`src/rtl/tx_result_fifo_if.sv`:
```
// tx_result_fifo_if: write/launch/status bundle between INTF, the result FIFO and UART_TX
interface tx_result_fifo_if #(
  parameter int DATA_WIDTH = 8,
  parameter int DEPTH_LOG2 = 2
);
  logic                  i_wr_signal;
  logic [DATA_WIDTH-1:0] i_wr_data;
  logic                  i_tx_done;
  logic                  o_tx_signal;
  logic [DATA_WIDTH-1:0] o_tx_data;
  logic                  o_empty;
  logic                  o_full;
  logic [DEPTH_LOG2:0]   o_count;
  logic                  o_overflow;
  modport master (
    output i_wr_signal, i_wr_data, i_tx_done,
    input  o_tx_signal, o_tx_data, o_empty, o_full, o_count, o_overflow
  );
  modport slave (
    input  i_wr_signal, i_wr_data, i_tx_done,
    output o_tx_signal, o_tx_data, o_empty, o_full, o_count, o_overflow
  );
endinterface

```
`src/rtl/tx_result_fifo.sv`:
```
// tx_result_fifo: queues result bytes and launches them one at a time into UART_TX
module tx_result_fifo #(
  parameter int DATA_WIDTH = 8,
  parameter int DEPTH_LOG2 = 2
) (
  input logic             i_clock,
  input logic             i_reset,
  tx_result_fifo_if.slave bus
);
  localparam int DEPTH = 1 << DEPTH_LOG2;
  localparam logic [DEPTH_LOG2:0] FULL_COUNT = (DEPTH_LOG2+1)'(DEPTH);
  typedef enum logic [1:0] {IDLE, LAUNCH, WAIT_DONE} state_t;
  state_t                  state;
  logic [DATA_WIDTH-1:0]   mem [DEPTH];
  logic [DEPTH_LOG2-1:0]   wr_ptr, rd_ptr;
  logic [DEPTH_LOG2:0]     count;
  logic                    pop, push;
  // a full FIFO still accepts a write when the same edge frees a slot
  assign pop  = state == IDLE && count != '0;
  assign push = bus.i_wr_signal && (count != FULL_COUNT || pop);
  assign bus.o_count = count;
  assign bus.o_empty = count == '0;
  assign bus.o_full  = count == FULL_COUNT;
  always_ff @(posedge i_clock)
    if (push) mem[wr_ptr] <= bus.i_wr_data;
  always_ff @(posedge i_clock or negedge i_reset)
    if (!i_reset) begin
      state           <= IDLE;
      wr_ptr          <= '0;
      rd_ptr          <= '0;
      count           <= '0;
      bus.o_tx_signal <= 1'b0;
      bus.o_tx_data   <= '0;
      bus.o_overflow  <= 1'b0;
    end else begin
      if (push) wr_ptr <= wr_ptr + 1'b1;
      if (bus.i_wr_signal && !push) bus.o_overflow <= 1'b1;
      if (push && !pop) count <= count + 1'b1;
      else if (pop && !push) count <= count - 1'b1;
      case (state)
        IDLE: if (pop) begin
          bus.o_tx_data   <= mem[rd_ptr];
          bus.o_tx_signal <= 1'b1;
          rd_ptr          <= rd_ptr + 1'b1;
          state           <= LAUNCH;
        end
        LAUNCH: begin
          bus.o_tx_signal <= 1'b0;
          state           <= WAIT_DONE;
        end
        WAIT_DONE: if (bus.i_tx_done) state <= IDLE;
        default: state <= IDLE;
      endcase
    end
endmodule

```
`src/flat_wrapper.sv`:
```
// flat-port wrapper written by rule: the top's interface ports become plain ports
module tx_result_fifo_flat 
#(
  parameter int DATA_WIDTH = 8,
  parameter int DEPTH_LOG2 = 2
)
  (i_clock, i_reset, bus_i_wr_signal, bus_i_wr_data, bus_i_tx_done, bus_o_tx_signal, bus_o_tx_data, bus_o_empty, bus_o_full, bus_o_count, bus_o_overflow);
  tx_result_fifo_if #(.DATA_WIDTH(DATA_WIDTH), .DEPTH_LOG2(DEPTH_LOG2)) bus_i ();
  input logic i_clock;
  input logic i_reset;
  input wire logic [$bits(bus_i.i_wr_signal)-1:0] bus_i_wr_signal;
  input wire logic [$bits(bus_i.i_wr_data)-1:0] bus_i_wr_data;
  input wire logic [$bits(bus_i.i_tx_done)-1:0] bus_i_tx_done;
  output wire logic [$bits(bus_i.o_tx_signal)-1:0] bus_o_tx_signal;
  output wire logic [$bits(bus_i.o_tx_data)-1:0] bus_o_tx_data;
  output wire logic [$bits(bus_i.o_empty)-1:0] bus_o_empty;
  output wire logic [$bits(bus_i.o_full)-1:0] bus_o_full;
  output wire logic [$bits(bus_i.o_count)-1:0] bus_o_count;
  output wire logic [$bits(bus_i.o_overflow)-1:0] bus_o_overflow;
  assign bus_i.i_wr_signal = bus_i_wr_signal;
  assign bus_i.i_wr_data = bus_i_wr_data;
  assign bus_i.i_tx_done = bus_i_tx_done;
  assign bus_o_tx_signal = bus_i.o_tx_signal;
  assign bus_o_tx_data = bus_i.o_tx_data;
  assign bus_o_empty = bus_i.o_empty;
  assign bus_o_full = bus_i.o_full;
  assign bus_o_count = bus_i.o_count;
  assign bus_o_overflow = bus_i.o_overflow;
  tx_result_fifo #(.DATA_WIDTH(DATA_WIDTH), .DEPTH_LOG2(DEPTH_LOG2)) u_core (.i_clock(i_clock), .i_reset(i_reset), .bus(bus_i));
endmodule
```
`config.mk`:
```
export PLATFORM = ihp-sg13g2
export DESIGN_NAME = tx_result_fifo_flat
export DESIGN_NICKNAME = d
export VERILOG_FILES = /design/src/rtl/tx_result_fifo_if.sv /design/src/rtl/tx_result_fifo.sv /design/src/flat_wrapper.sv
export SDC_FILE = /design/constraint.sdc
export NUM_CORES = 1
export LEC_CHECK = 0
export BUFFER_PORTS_ARGS = -buffer_cell sg13g2_buf_2
export CORE_MARGIN = 17
export CORE_UTILIZATION = 40
export CTS_CLUSTER_DIAMETER = 200
export CTS_CLUSTER_SIZE = 8
export DETAILED_ROUTE_END_ITERATION = 6
export SLEW_MARGIN = 15
export SYNTH_ARGS = -nofsm -noshare
export SYNTH_HDL_FRONTEND = slang
export SYNTH_SLANG_ARGS = --single-unit
```
`constraint.sdc`:
```
create_clock -name i_clock -period 1.4 [get_ports i_clock]
set_clock_uncertainty 0.1 [all_clocks]
set_input_delay 0.28 -clock i_clock [delete_from_list [all_inputs] [get_ports i_clock]]
set_output_delay 0.28 -clock i_clock [all_outputs]
set_load 0.03 [all_outputs]
```
==> flow_summary.toml <==
[clock_tree]
postCtsSetupBuffers = 0
clk_latency_ps = 230
cts_hold_buf = 0
cts.sinks = 51
cts_resized = 0
cts_tree = "done"
cts_root_buf = "buf_4"
htree_levels = 3
cts-buffers-inserted = 9
clk_pin_slew_ps = 50
cts_max_path_buffers = 2

[global_route]
grt_util_all_layers = 0.04789
grt_pass1_vias = 1490
grt_max_degree = 9
gr-total-overflow = 0
grt_pass1_wl_microns = 9460
antenna_found_initial = 0

[setup_path]
required_ps = 1020
crit_path_start_kind = "register"
critPathMaxFanout = 7
worstSetupEndpointType = "output pin"
arrival_ps = 850
setup.worst_path.class = "register to output pin"

[cells_and_area]
diodes = 0
layout.nets = 247
fillers = 566
area_growth_pct = 15.35
drive_above_1_share = 0.1765

[drt]
drt_iter0_drc = 62
ant_nets = 0
drtPass1Iterations = 4
finalWirelength_microns = 6042
metal4_length_microns = 20
wl_metal2_microns = 3264
route.metal3.wl_microns = 2757
vias = 1324
viasPerCell = 5.563
wl_per_cell_microns = 25.39
post-route-drc-count = 0
highest_layer = "Metal4"

[power_and_ir_drop]
power_density_nw_per_um2 = 1180
vdd_drop_max_v = 0.007499
leakage_nw = 349.6

[sta]
slew_headroom = 0.9024
period_share = 0.8768
fin_ws_ps = 172.5
finalHoldViolCount = 0
finalCriticalPeriod_ps = 1228
tightestPinTransition_ps = 244.6
drv_fanout = 0
fin_setup_tns_ps = 0
fmaxAchievable_ghz = 0.8146
rsz0062_at_grt = "no"
finalMaxSlewViolations = 0
setup_viol_count_final = 0

[logic_synthesis]
yosys_register_bits = 51
yosysSeqAreaShare = 0.6040
netlist_instances = 159
syn_area_sq_um = 4137
syn_avg_cell_area_sq_um = 26.02
yosysWarnings = 1
ys_types = 25

[floorplanning]
num_tap_cells = 0
initial_core_util = 0.4156
fp.dieH_microns = 135.7
dieArea_sq_um = 18410
core_sq_um = 9954
rows = 26
die_w_microns = 135.7
pin_count = 27

[min_path]
hold_class = "primary input to register"

[placed_design]
dp_hpwl_microns = 4422
gp_congestion = 0.4644
portBuffers = 26
post-place-ws_ps = 195.2

[status]
run_status = "finished, final reports clean"

[job]
maxCapViolations = 0
## synth_stat cells
library cell / n / area share
a21oi_1: 2 / 0.0044
xnor2_1: 4 / 0.014
nand2b_1: 4 / 0.0088
mux2_1: 40 / 0.18
dfrbpq_1: 51 / 0.60
buf_8: 3 / 0.017
inv_1: 6 / 0.0079
nor2_1: 5 / 0.0088
a21o_1: 1 / 0.0031
nor3_1: 5 / 0.011
xor2_1: 1 / 0.0035
buf_1: 4 / 0.0070
a22oi_1: 1 / 0.0026
buf_4: 2 / 0.0070
nand4_1: 2 / 0.0053
tiehi: 1 / 0.0018
o21ai_1: 2 / 0.0044
mux4_1: 8 / 0.074
nand3b_1: 2 / 0.0061
nand2_1: 4 / 0.0070
and4_1: 2 / 0.0070
nor2_2: 1 / 0.0026
or2_1: 1 / 0.0022
and2_1: 2 / 0.0044
nand3_1: 5 / 0.011
## cell families (layout without fill, tap and decap cells)
kind of cell / count (synthesis) / after routing / share of synthesized area
flip-flops: 51 / 51 / 0.6040
AO/OA/AOI/OAI: 6 / 6 / 0.01446
buffers and inverters: 15 / 63 / 0.03904
AND/OR/NAND/NOR: 33 / 33 / 0.07412
multiplexers: 48 / 48 / 0.2491
other: 1 / 32 / 0.001754
XOR/XNOR: 5 / 5 / 0.01754
## worst max-delay path, stage by stage (launching register included)
cell and delay [ps]:
dfrbpq_1 190, buf_1 140, nor3_2 140, buf_2 150
## worst paths after layout
check | start | to | slack, ps | cells after the start
max reg2reg | u_core.state[1] | u_core.mem[1][0] | 190 | 5
min | bus_i_tx_done | u_core.state[1] | 100 | 2
min reg2reg | u_core.bus.o_overflow | u_core.bus.o_overflow | 190 | 1
max | u_core.bus.o_count[1] | bus_o_empty | 170 | 3
max in group asynchronous | i_reset | u_core.bus.o_tx_data[5] | 700 | 2
min in group asynchronous | i_reset | u_core.bus.o_overflow | 210 | 1
## sequential cells by signal, indices dropped and copies added, names as in the netlist
register / flops
u_core.mem: 32
u_core.bus.o_tx_data: 8
u_core.bus.o_count: 3
u_core.rd_ptr: 2
u_core.state: 2
u_core.wr_ptr: 2
u_core.bus.o_overflow: 1
u_core.bus.o_tx_signal: 1
## stage by stage
step                      instances  hold slack, ps  power, W    util  instance area (sq um)
after floorplan                 190           177.6  0.004702       -                   4369
after global placement          224           173.6  0.005105  0.4635                   4614
after detailed placement        224           176.1  0.005135  0.4635                   4614
after CTS                       238           87.58  0.005698  0.4794                   4772
after global routing            238           104.8  0.005926  0.4794                   4772
final                           238           100.4  0.005629  0.4794                   4772
## per-layer routing
layer   global-route usage  up-vias
Metal5                   0        -
Metal4                   0        0
Metal2              0.1120      579
Metal1                   -      739
Metal3             0.08263        6
## layout make-up
cell class | instances | area, sq um | share of cell area
sequential | 51 | 2498 | 0.5236
multi-input combinational | 92 | 1477 | 0.3095
timing repair buffer | 43 | 373.8 | 0.07833
tie | 32 | 232.2 | 0.04867
clock buffer | 9 | 130.6 | 0.02738
inverter | 6 | 32.66 | 0.006844
clock inverter | 5 | 27.22 | 0.005703
## where the power goes
group | total (W) | switching (W) | internal (W)
registers | 0.00330 | 0.000297 | 0.00300
logic | 0.00178 | 0.000741 | 0.00104
clock network | 0.000555 | 0.000308 | 0.000248
total | 0.00563 | 0.00135 | 0.00428
## cell usage in the layout, fill, tap and decap left out, types with 4 or more instances in the layout
| cell | n |
|---|---|
| nand2b_1 | 4 |
| buf_4 | 10 |
| buf_1 | 12 |
| nor2_1 | 5 |
| inv_1 | 11 |
| nand3_1 | 5 |
| tiehi | 32 |
| nor3_1 | 4 |
| mux4_1 | 8 |
| nand2_1 | 4 |
| mux2_1 | 40 |
| xnor2_1 | 4 |
| dfrbpq_1 | 51 |
| buf_2 | 30 |
(Power assumes the default switching activity.)
